**src/rtl/mux4_rr_arbiter_pkg.sv**
```systemverilog
// ---------------------------------------------------------------------------
// mux4_arb_pkg
// Shared types and helpers for the 4-input round-robin mux arbiter.
//   NUM_REQ     : number of requesters / mux inputs (4)
//   IDX_W       : width of a requester index (2)
//   arb_state_t : arbiter FSM states IDLE / GRANT / GAP
//   wrap_inc()  : index increment that wraps 3 -> 0
//   onehot()    : index to one-hot request vector
// ---------------------------------------------------------------------------
package mux4_arb_pkg;

    localparam int NUM_REQ = 4;
    localparam int IDX_W   = 2;

    typedef logic [IDX_W-1:0]   idx_t;
    typedef logic [NUM_REQ-1:0] req_vec_t;

    typedef enum logic [1:0] {
        IDLE  = 2'd0,
        GRANT = 2'd1,
        GAP   = 2'd2
    } arb_state_t;

    // The index width exactly covers NUM_REQ, so natural overflow is the wrap.
    function automatic idx_t wrap_inc(input idx_t i);
        return i + idx_t'(1);
    endfunction

    function automatic req_vec_t onehot(input idx_t i);
        req_vec_t v;
        v    = '0;
        v[i] = 1'b1;
        return v;
    endfunction

endpackage

```
**src/rtl/mux4_rr_arbiter_if.sv**
```systemverilog
// ---------------------------------------------------------------------------
// mux4_rr_arbiter_if
// Request / grant / select bundle between the requesters and the arbiter.
//   req       : request per mux input (req[k] owns input i<k>)
//   gnt       : one-hot grant or all-zero
//   s1, s0    : mux selects, {s1,s0} = granted index
//   sel_valid : selects reflect a live grant
//   preempt   : one-cycle pulse after a hold-limit forced release
// Modports: master = requester side, slave = arbiter side.
// ---------------------------------------------------------------------------
interface mux4_rr_arbiter_if;
    import mux4_arb_pkg::*;

    req_vec_t req;
    req_vec_t gnt;
    logic     s0;
    logic     s1;
    logic     sel_valid;
    logic     preempt;

    modport master (output req, input gnt, s0, s1, sel_valid, preempt);
    modport slave  (input req, output gnt, s0, s1, sel_valid, preempt);

endinterface

```
**src/rtl/mux4_rr_arbiter_rr_pick4.sv**
```systemverilog
// ---------------------------------------------------------------------------
// rr_pick4
// Purely combinational round-robin picker. Scans req starting at ptr and
// moving upward modulo 4; the first set bit is reported.
//   req[3:0] : request vector
//   ptr[1:0] : search start index
//   found    : at least one request is set
//   idx[1:0] : winning index (equals ptr when nothing is found)
// ---------------------------------------------------------------------------
module rr_pick4
    import mux4_arb_pkg::*;
(
    input  req_vec_t req,
    input  idx_t     ptr,
    output logic     found,
    output idx_t     idx
);

    always_comb begin
        idx_t cand;
        // NOTE: every variable written here gets a default first so that no
        // path through the loop leaves one unassigned and infers a latch.
        found = 1'b0;
        idx   = ptr;
        cand  = ptr;
        for (int i = 0; i < NUM_REQ; i++) begin
            cand = ptr + idx_t'(i);
            if (!found && req[cand]) begin
                found = 1'b1;
                idx   = cand;
            end
        end
    end

endmodule

```
**src/rtl/mux4_rr_arbiter.sv**
```systemverilog
// ---------------------------------------------------------------------------
// mux4_rr_arbiter
// Round-robin arbiter and select controller for a shared 4:1 single-bit mux.
// Grants one requester at a time, drives the mux selects to the owner, and
// inserts a one-cycle break-before-make GAP between owners. All outputs are
// registered; the selects only move on entry to GRANT.
//   clk   : rising-edge clock
//   rst_n : synchronous active-low reset
//   bus   : mux4_rr_arbiter_if.slave (req in; gnt, s1, s0, sel_valid,
//           preempt out)
// Parameter HOLD_MAX (2..255): max consecutive grant cycles per owner.
// Optional feature macro: MUX4_ARB_HOLD_LIMIT_EN enables the hold-limit
// counter and the preempt pulse; without it grants last until release.
// ---------------------------------------------------------------------------
module mux4_rr_arbiter
    import mux4_arb_pkg::*;
#(
    parameter int HOLD_MAX = 8
) (
    input logic              clk,
    input logic              rst_n,
    mux4_rr_arbiter_if.slave bus
);

    if (HOLD_MAX < 2 || HOLD_MAX > 255) begin : g_bad_hold_max
        $error("HOLD_MAX must be in 2..255");
    end

    arb_state_t state_q, state_d;
    idx_t       owner_q, owner_d;
    idx_t       ptr_q, ptr_d;
    req_vec_t   gnt_q;
    logic       sel_valid_q;
    logic       pick_found;
    idx_t       pick_idx;

    rr_pick4 u_pick (
        .req   (bus.req),
        .ptr   (ptr_q),
        .found (pick_found),
        .idx   (pick_idx)
    );

`ifdef MUX4_ARB_HOLD_LIMIT_EN
    localparam logic [7:0] HOLD_LAST = 8'(HOLD_MAX - 1);
    logic [7:0] hold_cnt_q;
    logic       preempt_q;
    logic       force_rel;
`endif

    always_comb begin
        state_d = state_q;
        owner_d = owner_q;
        ptr_d   = ptr_q;
`ifdef MUX4_ARB_HOLD_LIMIT_EN
        force_rel = 1'b0;
`endif
        case (state_q)
            IDLE, GAP: begin
                if (pick_found) begin
                    state_d = GRANT;
                    owner_d = pick_idx;
                end else begin
                    state_d = IDLE;
                end
            end
            GRANT: begin
                if (!bus.req[owner_q]) begin
                    state_d = GAP;
                    ptr_d   = wrap_inc(owner_q);
                end
`ifdef MUX4_ARB_HOLD_LIMIT_EN
                else if (hold_cnt_q == HOLD_LAST) begin
                    state_d   = GAP;
                    ptr_d     = wrap_inc(owner_q);
                    force_rel = 1'b1;
                end
`endif
            end
            default: state_d = IDLE;
        endcase
    end

    // NOTE: state and outputs use non-blocking assignments so every register
    // samples the pre-edge values, independent of statement order.
    always_ff @(posedge clk) begin
        // NOTE: reset is synchronous; it is just the highest-priority branch
        // of the clocked update, so it also applies mid-grant.
        if (!rst_n) begin
            state_q     <= IDLE;
            owner_q     <= '0;
            ptr_q       <= '0;
            gnt_q       <= '0;
            sel_valid_q <= 1'b0;
        end else begin
            state_q     <= state_d;
            owner_q     <= owner_d;
            ptr_q       <= ptr_d;
            gnt_q       <= (state_d == GRANT) ? onehot(owner_d) : '0;
            sel_valid_q <= (state_d == GRANT);
        end
    end

`ifdef MUX4_ARB_HOLD_LIMIT_EN
    // Counter is zero on the entry edge and counts each cycle spent in GRANT.
    always_ff @(posedge clk) begin
        if (!rst_n) begin
            hold_cnt_q <= '0;
            preempt_q  <= 1'b0;
        end else begin
            hold_cnt_q <= (state_q == GRANT) ? hold_cnt_q + 8'd1 : 8'd0;
            preempt_q  <= force_rel;
        end
    end

    assign bus.preempt = preempt_q;
`else
    assign bus.preempt = 1'b0;
`endif

    // owner_q only changes on entry to GRANT, so it doubles as the select
    // register and holds the previous owner through GAP and IDLE.
    assign bus.gnt       = gnt_q;
    assign bus.s1        = owner_q[1];
    assign bus.s0        = owner_q[0];
    assign bus.sel_valid = sel_valid_q;

endmodule

```
**src/flat_wrapper.sv**
```systemverilog
// flat-port wrapper written by rule: the top's interface ports become plain ports
module mux4_rr_arbiter_flat import mux4_arb_pkg::*;
#(
    parameter int HOLD_MAX = 8
)
  (clk, rst_n, bus_req, bus_gnt, bus_s0, bus_s1, bus_sel_valid, bus_preempt);
  mux4_rr_arbiter_if bus_i ();
  input logic clk;
  input logic rst_n;
  input wire logic [$bits(bus_i.req)-1:0] bus_req;
  output wire logic [$bits(bus_i.gnt)-1:0] bus_gnt;
  output wire logic [$bits(bus_i.s0)-1:0] bus_s0;
  output wire logic [$bits(bus_i.s1)-1:0] bus_s1;
  output wire logic [$bits(bus_i.sel_valid)-1:0] bus_sel_valid;
  output wire logic [$bits(bus_i.preempt)-1:0] bus_preempt;
  assign bus_i.req = bus_req;
  assign bus_gnt = bus_i.gnt;
  assign bus_s0 = bus_i.s0;
  assign bus_s1 = bus_i.s1;
  assign bus_sel_valid = bus_i.sel_valid;
  assign bus_preempt = bus_i.preempt;
  mux4_rr_arbiter #(.HOLD_MAX(HOLD_MAX)) u_core (.clk(clk), .rst_n(rst_n), .bus(bus_i));
endmodule
```
**config.mk**
```make
export PLATFORM = asap7
export DESIGN_NAME = mux4_rr_arbiter_flat
export DESIGN_NICKNAME = d
export VERILOG_FILES = /design/src/rtl/mux4_rr_arbiter_pkg.sv /design/src/rtl/mux4_rr_arbiter_if.sv /design/src/rtl/mux4_rr_arbiter_rr_pick4.sv /design/src/rtl/mux4_rr_arbiter.sv /design/src/flat_wrapper.sv
export SDC_FILE = /design/constraint.sdc
export NUM_CORES = 1
export LEC_CHECK = 0
export BUFFER_PORTS_ARGS = -buffer_cell BUFx4_ASAP7_75t_R
export CAP_MARGIN = 20
export CORE_AREA = 3 3 7.1 7.3
export CORNER = TC
export CTS_CLUSTER_DIAMETER = 5
export CTS_CLUSTER_SIZE = 25
export DETAILED_ROUTE_END_ITERATION = 6
export DIE_AREA = 0 0 10.1 10.3
export GPL_TIMING_DRIVEN = 0
export PLACE_DENSITY = 0.77
export SETUP_SLACK_MARGIN = 50.0
export SLEW_MARGIN = 20
export SYNTH_ARGS = -nofsm -noshare
export SYNTH_HDL_FRONTEND = slang
export SYNTH_SLANG_ARGS = --single-unit
```
**constraint.sdc**
```tcl
# times in ps, capacitances in fF
create_clock -name clk -period 360 [get_ports clk]
set_clock_uncertainty 15 [all_clocks]
set_input_delay 90 -clock clk [delete_from_list [all_inputs] [get_ports clk]]
set_output_delay 90 -clock clk [all_outputs]
set_load 0.5 [all_outputs]
```
==> results of run 1 <==
## layout make-up
type,instances,share of cell area
Buffer,4,0.0403
Clock buffer,4,0.0309
Inverter,12,0.0551
Multi-Input combinational cell,39,0.417
Sequential cell,10,0.269
Tap cell,30,0.0806
Tie cell,1,0.00403
Timing Repair Buffer,11,0.103
## critical path, stage by stage (launching register included)
cell and delay (ps):
DFFHQNx1 74, INVx2 18, BUFx4 29
## how the worst max path moves through the flow
stage                      start                end  depth (start not counted)
2_1_floorplan         bus_req[1]  u_core.bus.gnt[2]                          6
3_3_place_gp          bus_req[3]  u_core.bus.gnt[2]                          6
3_5_place_dp          bus_req[3]  u_core.bus.gnt[2]                          6
4_1_cts        u_core.owner_q[0]             bus_s0                          2
5_1_grt        u_core.owner_q[0]             bus_s0                          2
6_report       u_core.owner_q[0]             bus_s0                          2
## metrics by stage
step / utilization / total power, mW / instance area (µm²) / worst slack [ps]
finish: 0.661 / 0.116 / 10.8 / 93.8
global route: 0.661 / 0.121 / 10.8 / 85.0
CTS: 0.661 / 0.117 / 10.8 / 92.4
detailed placement: 0.641 / 0.0933 / 10.5 / 64.5
global placement: 0.641 / 0.0928 / 10.5 / 65.4
floorplan: - / 0.0815 / 8.51 / 85.7
## synthesized netlist by cell type
| master | instances | area (µm²) |
|---|---|---|
| AND2x2 | 5 | 0.437 |
| AND3x1 | 2 | 0.175 |
| AND3x2 | 1 | 0.102 |
| AO211x2 | 2 | 0.467 |
| AO21x1 | 3 | 0.262 |
| AO222x2 | 1 | 0.175 |
| AO22x1 | 2 | 0.262 |
| AO22x2 | 1 | 0.146 |
| AO32x1 | 1 | 0.117 |
| AOI21x1 | 1 | 0.117 |
| BUFx2 | 2 | 0.146 |
| BUFx6f | 2 | 0.292 |
| DFFHQNx1 | 10 | 2.92 |
| INVx1 | 10 | 0.437 |
| INVx2 | 1 | 0.0583 |
| INVx5 | 1 | 0.102 |
| NAND2x1 | 5 | 0.437 |
| NOR2x1 | 2 | 0.175 |
| NOR3x1 | 2 | 0.321 |
| OA211x2 | 3 | 0.350 |
| OA21x2 | 3 | 0.306 |
| OA33x2 | 1 | 0.146 |
| OAI21x1 | 1 | 0.117 |
| OAI22x1 | 1 | 0.146 |
| OR4x1 | 1 | 0.102 |
| TIELOx1 | 1 | 0.0437 |
| XOR2x2 | 1 | 0.160 |
## report_power, final
group          leakage, nW  internal (mW)  switching (mW)
combinational         6.28         0.0254          0.0198
clock                0.341         0.0136          0.0115
sequential            2.24         0.0418         0.00423
## kinds of logic (layout without fill, tap and decap cells)
| logic type | count (synthesis) | in the layout | share of synthesized area |
|---|---|---|---|
| AOI/OAI and AO/OA | 20 | 20 | 0.307 |
| and+or+nand+nor | 18 | 18 | 0.205 |
| buffers and inverters | 16 | 31 | 0.122 |
| DFF | 10 | 10 | 0.342 |
| other | 1 | 1 | 0.00514 |
| xor gates and xnor gates | 1 | 1 | 0.0188 |
## registers in the layout (all words and copies together), names as in the netlist
name            count
u_core.bus.gnt      4
u_core.owner_q      2
u_core.ptr_q        2
u_core.state_q      2
## routing by layer
| layer | share of wire | vias to the layer above | wire, µm | GRT usage |
|---|---|---|---|---|
| M7 | 0 | - | 0 | 0 |
| M6 | 0 | 0 | 0 | 0 |
| M5 | 0.083 | 0 | 13 | 0.0103 |
| M4 | 0.13 | 7 | 21 | 0.0232 |
| M3 | 0.43 | 27 | 67 | 0.0318 |
| M2 | 0.35 | 280 | 55 | 0.0342 |
| M1 | - | 253 | - | - |
==> parameters.txt, run 1 <==
Parameter                              Value

Status
  Result of the run    finished, final reports clean

Synthesis
  Total of warnings raised by yosys    1
  Number of nets produced by synthesis    72
  Avg Cell Area, Syn    0.129 µm²
  Synthesized instance count    66
  Post-synthesis instance area    ~8.5 µm²
  Post-synth cell types    27
  Part of the Yosys area used for sequential elements    0.342
  Number of synthesized register bits    10

Floorplanning
  Core box area    16.4 µm²
  Site row count    15
  Starting Density    0.519
  I/O pin count    14
  Floorplan die area    approximately 100 µm²
  Die X    ~10 µm
  Chip height    10.3 µm

Min path
  Hold Crit Endpoint    u_core.owner_q[0]
  Hold path startpoint    rst_n
  Cells on Worst Hold Path    2
  Worst hold-check path type    in2reg

STA
  Final worst path period share    0.740
  Time the final worst path needs with I/O delays and setup    266 ps
  Max frequency    3760 MHz
  RSZ-0062 raised after global routing    false
  Worst Max-Slew Pin Slew    about 56 ps
  Worst slew margin relative to its limit    0.825
  Hold Fails Final Rpt    0
  Worst-case hold slack    approximately 66 ps
  Number of setup violations in the final report    0
  Total Negative Setup Slacks    0 ps
  Pins Over Slew Limit    0

Clocking
  Clock transition time at the flip-flop clock pins of the worst setup and hold paths    20 ps
  Latest clock arrival within the worst-skew pair    40 ps
  Largest buffer count on any clock path    2
  Count of hold-fix buffers inserted at cts    0
  Post-CTS setup buffer count    0
  PostCTS Resize Cnt    0
  H-tree levels    1
  CTS root buffer    BUFx2
  Clock buffer count from CTS    3
  CTS tree    built
  CTS Sinks    10

Place
  Cell total after placement    around 110
  Gpl congestion    0.488
  HPWL after detailed placement    138 µm
  Port buffer count    11

Detailed routing
  Via-per-instance ratio    approximately 5.1
  Average wire length per cell after detail routing    1.41 µm
  Final routed wirelength across all metal layers    about 160 µm
  Detailed-route DRC error count    0
  Via count    567
  Post-detailed-route count of antenna-violating nets    0
  DRT Pass-1 Iters    2
  Iteration-0 DRC count of the detailed router    8

Final layout
  Filler cell count in the final layout    about 100
  Share of post-route cells with drive strength above 1    0.481
  Leading cell type in the layout, fill and taps excluded    BUFx4
  Final cell count without fillers    between 100 and 150
  Area taken by multi-input logic gates    4.52 µm²
  Register Area    2.92 µm²
  Area added between synthesis and finish    27.4%
  Inserted Diodes    0
  Final net count    88
  Highest-count cells in the layout ignoring fill and taps    BUFx4 (11), INVx1 (10), DFFHQNx1 (10)

Critical path
  Startpoint of the lowest-slack register-to-register path    u_core.ptr_q[1]
  Count of cells along the worst register-to-register path    6
  Critical path capture point type    primary output
  Critical Path Fanout Max    6
  Endpoint arrival time on the critical path    161 ps
  End of the worst register-to-register path    u_core.bus.gnt[1]
  Path type of the worst setup path    reg2out
  Startpoint Class    flip-flop
  Required time of the worst setup path    255 ps
  Minimum setup slack among reg-to-reg paths    114 ps

Pwr
  Power Density    10700 nW/µm²
  Largest vdd supply drop    3.36 mV
  Static leakage    8.86 nW

Global routing
  Maximum number of pins on one net before global-route repair    9
  Total routing usage reported by global routing    0.0198
  Residual overflow from global routing    0
  First-pass GRT wire length    253 µm
  Number of global-route vias before repair    553

Flow run
  MaxCap Viol Count    0
Power figures use the tool's default switching activity.
==> inputs of run 2 (changes only) <==
Settings changed: CORE_AREA 3 3 7.1 7.3 to default, CORE_MARGIN from default to 3, CORE_UTILIZATION from default to 52, DIE_AREA 0 0 10.1 10.3 to default.
Clock period 360 ps to 272 ps, I/O delays scaled along.
==> parameters.txt, run 2 (synthesized netlist as in run 1, its figures left out) <==
Parameter                              Value

Final layout
  Area taken by multi-input logic gates    4.53 µm² (was 4.52 µm²)
  Register Area    2.92 µm² (unchanged)
  Post-layout instance area    11.9 µm² (was 10.8 µm²)
  Share of post-route cells with drive strength above 1    0.571 (was 0.481)
  Inserted Diodes    0 (unchanged)
  Final net count    99 (was 88)
  Max FFs per register    4 (unchanged)
  Final core utilization    0.787 (was 0.661)
  Highest-count cells in the layout ignoring fill and taps    BUFx3 (12), DFFHQNx1 (10), INVx1 (8), BUFx4 (8) (was BUFx4 (11), INVx1 (10), DFFHQNx1 (10))
  Area added between synthesis and finish    39.6% (was 27.4%)
  Filler cell count in the final layout    79 (was 104)
  Leading cell type in the layout, fill and taps excluded    BUFx3 (was BUFx4)

Status
  Result of the run    finished, final reports clean (unchanged)

Critical path
  Critical path capture point type    flip-flop (was primary output)
  Critical Path Fanout Max    7 (was 6)
  Endpoint arrival time on the critical path    244 ps (was 161 ps)
  Required time of the worst setup path    284 ps (was 255 ps)
  Startpoint Class    flip-flop (unchanged)
  Path type of the worst setup path    reg2reg (was reg2out)

Global routing
  Residual overflow from global routing    0 (unchanged)
  Maximum number of pins on one net before global-route repair    8 (was 9)
  Number of global-route vias before repair    632 (was 553)
  First-pass GRT wire length    262 µm (was 253 µm)
  Total routing usage reported by global routing    0.0214 (was 0.0198)

Floorplanning
  Die X    10.0 µm (was 10.1 µm)
  Chip height    10.0 µm (was 10.3 µm)
  Starting Density    0.564 (was 0.519)
  I/O pin count    14 (unchanged)
  Site row count    14 (was 15)
  Core box area    15.1 µm² (was 16.4 µm²)
  Floorplan die area    101 µm² (was 104 µm²)

Pwr
  Power Density    13500 nW/µm² (was 10700 nW/µm²)
  Switching Fraction    0.302 (was 0.306)
  Fraction of power consumed by sequential logic    0.371 (was 0.395)
  Sw power    0.0485 mW (was 0.0356 mW)
  Largest vdd supply drop    4.41 mV (was 3.36 mV)
  Clk network pwr share    0.149 (was 0.216)
  Power share of the combinational group    0.480 (was 0.389)
  Static leakage    10.9 nW (was 8.86 nW)
  Int Power    0.112 mW (was 0.0808 mW)

STA
  Worst Max-Slew Pin Slew    40.9 ps (was 56.0 ps)
  Number of setup violations in the final report    0 (unchanged)
  Hold Fails Final Rpt    0 (unchanged)
  Worst-case hold slack    45.9 ps (was 65.7 ps)
  Final worst path period share    0.853
  Time the final worst path needs with I/O delays and setup    ~230 ps
  Setup ws final    40.1 ps (was 93.8 ps)
  RSZ-0062 raised after global routing    true (was false)
  Worst slew margin relative to its limit    0.872 (was 0.825)
  Max frequency    between 4000 and 5000 MHz
  Pins Over Slew Limit    0 (unchanged)

Clocking
  CTS Sinks    10 (unchanged)
  Largest buffer count on any clock path    2 (unchanged)
  H-tree levels    1 (unchanged)
  Clock buffer count from CTS    3 (unchanged)
  Clock transition time at the flip-flop clock pins of the worst setup and hold paths    17 ps (was 20 ps)
  CTS root buffer    BUFx2 (unchanged)
  Count of hold-fix buffers inserted at cts    0 (unchanged)
  Latest clock arrival within the worst-skew pair    38 ps (was 40 ps)
  CTS tree    built (unchanged)

Place
  Total cell area at the placement stage    10.6 µm² (was 10.5 µm²)
  Port buffer count    11 (unchanged)
  HPWL after detailed placement    137 µm (was 138 µm)
  Post-Place Setup Slack    -0.344 ps (was 64.5 ps)
  Gpl congestion    0.483 (was 0.488)

Detailed routing
  Post-detailed-route count of antenna-violating nets    0 (unchanged)
  Iteration-0 DRC count of the detailed router    22 (was 8)
  DRT Pass-1 Iters    4 (was 2)
  Detailed-route DRC error count    0 (unchanged)
  Via count    651 (was 567)
  Average wire length per cell after detail routing    1.51 µm (was 1.41 µm)
  Via-per-instance ratio    5.47 (was 5.11)
  Final routed wirelength across all metal layers    180 µm (was 157 µm)

Flow run
  MaxCap Viol Count    0 (unchanged)

Min path
  Worst hold-check path type    in2reg (unchanged)
-- run 2: per-layer routing --
metal / routed length (µm) / part of all wire / vias up / GRT usage
M1: - / - / 274 / -
M2: 52 / 0.29 / 330 / 0.0342
M3: 94 / 0.52 / 35 / 0.0396
M4: 26 / 0.14 / 12 / 0.0205
M5: 7 / 0.039 / 0 / 0.0118
M6: 0 / 0 / 0 / 0
M7: 0 / 0 / - / 0
-- run 2: stage by stage --
step / power (mW) / setup TNS, ps / cells
6_report: 0.160 / 0 / 119
5_1_grt: 0.166 / 0 / 119
4_1_cts: 0.156 / 0 / 115
3_5_place_dp: 0.124 / -0.344 / 105
3_3_place_gp: 0.123 / -0.326 / 105
2_1_floorplan: 0.108 / 0 / 66
-- run 2: area by class of cell --
class	count	area share
Buffer	4	0.0479
Timing Repair Buffer	22	0.182
Tap cell	28	0.0687
Sequential cell	10	0.245
Inverter	12	0.0528
Tie cell	1	0.00368
Multi-Input combinational cell	39	0.382
Clock buffer	3	0.0184
-- run 2: critical path: stages (launching register included) --
cell	delay [ps]
DFFHQNx1	51
BUFx3	25
NAND2x1	9
AO22x1	26
AO222x2	43
OAI21x1	20
AND3x2	31
-- run 2: what timing repair did --
item,4_1_cts,5_1_grt
pin swaps,1,4
setup buffers,7,4
setup endpoints to repair,11,10
gates cloned,0,0
resized for setup,4,2
-- run 2: path summary, 6_finish.rpt --
path / start / to / slack [ps] / cells past startpoint
hold reg to reg: u_core.state_q[1] / u_core.state_q[1] / 84 / 4
setup / recovery: u_core.ptr_q[1] / u_core.bus.gnt[1] / 40 / 6
hold / removal: rst_n / u_core.owner_q[0] / 46 / 2
setup reg to reg: u_core.ptr_q[1] / u_core.bus.gnt[1] / 40 / 6
-- run 2: power by group through the flow --
stage | registers [mW] | logic, mW | clock network [mW]
after floorplan | 0.0620 | 0.0465 | 0
after global placement | 0.0627 | 0.0608 | 0
after detailed placement | 0.0627 | 0.0613 | 0
after CTS | 0.0596 | 0.0719 | 0.0242
after global routing | 0.0598 | 0.0809 | 0.0257
final | 0.0594 | 0.0770 | 0.0240
==> inputs of run 3 (changes only) <==
Settings changed: ABC_AREA from default to 1, CORE_UTILIZATION 52 to 57, PLACE_DENSITY 0.77 to 0.8, REMOVE_ABC_BUFFERS from default to 1.
==> parameters.txt, run 3 <==
Parameter                              Value

Synthesis
  Synth async-reset ratio    0 (unchanged)
  Post-synth cell types    22 (was 27)
  Part of the Yosys area used for sequential elements    0.209 (was 0.342)
  Number of synthesized register bits    10 (unchanged)
  Avg Cell Area, Syn    0.112 µm² (was 0.129 µm²)
  Flip-flop cell with the highest count after synthesis    DFFHQNx1 (unchanged)
  Synthesized instance count    125 (was 66)
  Post-synthesis instance area    14.0 µm² (was 8.52 µm²)
  Top cell type by total area after synthesis    DFFHQNx1 (unchanged)
  Post-synth top cells    INVx1 (23), NOR2x1 (15), OAI21x1 (14), AOI21x1 (12), NAND2x1 (11) (was DFFHQNx1 (10), INVx1 (10), AND2x2 (5), NAND2x1 (5))
  Total of warnings raised by yosys    1 (unchanged)
  Area share of the largest cell type after synthesis    0.209 (was 0.342)
  Cell with the most instances after synthesis    INVx1
  Area contributors post-synth    DFFHQNx1 (21%), OAI21x1 (12%), AOI21x1 (10%) (was DFFHQNx1 (34%), AO211x2 (5.5%), AND2x2 (5.1%))

Pwr
  Power Density    26000 nW/µm² (was 13500 nW/µm²)
  Largest vdd supply drop    11.0 mV (was 4.41 mV)
  Static leakage    17.6 nW (was 10.9 nW)

STA
  Final worst path period share    1.22 (was 0.853)
  Worst-case hold slack    41.2 ps (was 45.9 ps)
  Number of setup violations in the final report    7 (was 0)
  RSZ-0062 raised after global routing    true (unchanged)
  Worst Max-Slew Pin Slew    54.4 ps (was 40.9 ps)
  Pins Over Slew Limit    0 (unchanged)
  Time the final worst path needs with I/O delays and setup    333 ps (was 232 ps)
  Worst slew margin relative to its limit    0.830 (was 0.872)
  Max frequency    3000 MHz (was 4310 MHz)
  Hold Fails Final Rpt    0 (unchanged)
  Setup ws final    -61.2 ps (was 40.1 ps)

Critical path
  Critical Path Sink    u_core.owner_q[0] (was u_core.bus.gnt[1])
  Endpoint arrival time on the critical path    355 ps (was 244 ps)
  Critical Path Fanout Max    5 (was 7)
  Count of cells along the worst register-to-register path    10 (was 6)
  Path type of the worst setup path    reg2reg (unchanged)
  Minimum setup slack among reg-to-reg paths    -61 ps (was 40 ps)
  Startpoint Class    flip-flop (unchanged)
  Startpoint of the lowest-slack register-to-register path    u_core.ptr_q[0] (was u_core.ptr_q[1])
  Critical path capture point type    flip-flop (unchanged)
  End of the worst register-to-register path    u_core.owner_q[0] (was u_core.bus.gnt[1])
  Required time of the worst setup path    294 ps (was 284 ps)
  Worst setup path startpoint    u_core.ptr_q[0] (was u_core.ptr_q[1])

Status
  Violations in the final reports    setup timing
  Result of the run    finished, violations left (was finished, final reports clean)

Final layout
  Inserted Diodes    0 (unchanged)
  Final net count    169 (was 99)
  Final cell count without fillers    196 (was 119)
  Leading cell type in the layout, fill and taps excluded    BUFx3 (unchanged)
  Share of post-route cells with drive strength above 1    0.463 (was 0.571)
  Area added between synthesis and finish    34.5% (was 39.6%)
  Max FFs per register    4 (unchanged)
  Highest-count cells in the layout ignoring fill and taps    BUFx3 (23), INVx1 (18), NOR2x1 (15) (was BUFx3 (12), DFFHQNx1 (10), INVx1 (8), BUFx4 (8))

Floorplanning
  Site row count    17 (was 14)
  Core box area    22.6 µm² (was 15.1 µm²)
  I/O pin count    14 (unchanged)
  Chip height    10.9 µm (was 10.0 µm)
  Die X    10.9 µm (was 10.0 µm)
  Floorplan die area    120 µm² (was 101 µm²)
  Starting Density    0.619 (was 0.564)

Clocking
  CTS Sinks    10 (unchanged)
  Clock buffer count from CTS    3 (unchanged)
  CTS root buffer    BUFx2 (unchanged)
  CTS tree    built (unchanged)
  H-tree levels    1 (unchanged)
  Clock transition time at the flip-flop clock pins of the worst setup and hold paths    22 ps (was 17 ps)
  Count of hold-fix buffers inserted at cts    0 (unchanged)
  Latest clock arrival within the worst-skew pair    40 ps (was 38 ps)
  Largest buffer count on any clock path    2 (unchanged)

Global routing
  Number of global-route vias before repair    1070 (was 632)
  First-pass GRT wire length    449 µm (was 262 µm)
  Total routing usage reported by global routing    0.0284 (was 0.0214)
  Maximum number of pins on one net before global-route repair    8 (unchanged)
  Residual overflow from global routing    0 (unchanged)

Detailed routing
  Final routed wirelength across all metal layers    325 µm (was 180 µm)
  Iteration-0 DRC count of the detailed router    6 (was 22)
  Average wire length per cell after detail routing    1.66 µm (was 1.51 µm)
  Detailed-route DRC error count    0 (unchanged)
  Via-per-instance ratio    5.85 (was 5.47)
  DRT Pass-1 Iters    3 (was 4)
  Via count    1146 (was 651)
  Post-detailed-route count of antenna-violating nets    0 (unchanged)

Place
  Port buffer count    12 (was 11)
  Post-Place Setup Slack    -130 ps (was -0.344 ps)
  HPWL after detailed placement    210 µm (was 137 µm)
  Cell total after placement    166 (was 105)
  Gpl congestion    0.492 (was 0.483)

Flow run
  MaxCap Viol Count    0 (unchanged)

Min path
  Worst hold-check path type    in2reg (unchanged)
run 3: repair_timing:
action	CTS	global route
gates resized for setup	13	6
endpoints found under the setup margin	12	12
pin swaps	19	9
gates cloned	1	0
setup buffers	19	6
run 3: how the worst min path moves through the flow:
stage / from / end / slack [ps] / cells past startpoint
5_1_grt: rst_n / u_core.owner_q[0] / 40 / 2
4_1_cts: rst_n / u_core.owner_q[0] / 41 / 2
3_3_place_gp: u_core.state_q[1] / u_core.state_q[0] / 68 / 2
2_1_floorplan: rst_n / u_core.owner_q[0] / 60 / 1
3_5_place_dp: u_core.state_q[1] / u_core.state_q[1] / 68 / 2
6_report: rst_n / u_core.owner_q[0] / 41 / 2
run 3: cell type report:
cell class,count,area (µm²)
tie,1,0.0437
clock buffer,4,0.335
tap,34,0.991
multi-input combinational,83,9.37
inverter,26,1.28
timing repair buffer,38,3.78
fill,90,3.79
sequential,10,2.96
run 3: routing by layer:
metal,wire (µm),global-route usage,vias up,share of wire
M1,-,-,459,-
M7,0,0,-,0
M5,7,0.00497,0,0.022
M2,116,0.0568,610,0.36
M6,0,0,0,0
M3,166,0.0560,72,0.51
M4,35,0.0200,5,0.11
run 3: per-stage QoR:
stage	TNS, ps	area, µm²	util	power, mW
finish	-376	18.8	0.832	0.488
global route	-406	18.8	0.832	0.506
CTS	-313	18.0	0.800	0.464
detailed placement	-812	15.6	0.691	0.367
global placement	-795	15.6	0.691	0.364
floorplan	-625	13.4	-	0.325
run 3: cells by family (layout without fill, tap and decap cells):
logic type	after synthesis	in the layout	synth area share
XOR/XNOR	4	4	0.0460
AO/OA/AOI/OAI	35	35	0.280
AND/OR/NAND/NOR	44	44	0.335
flip-flops	10	10	0.209
buffers and inverters	31	68	0.126
other	1	1	0.00313
run 3: where the power goes:
group	total, mW	switching (mW)	internal (mW)
Combinational	0.370	0.200	0.169
Clock	0.0340	0.0160	0.0180
Sequential	0.0839	0.0128	0.0711
Total	0.488	0.229	0.259
run 3: worst max-delay path: stages, from the launching register on:
cell	delay, ps
DFFHQNx2	73
BUFx6f	28
XNOR2x2	39
OAI21x1	20
NAND2x2	23
NOR3x2	17
AOI21x1	27
NOR2x1	21
INVx1	15
OAI21x1	21
AND2x2	27
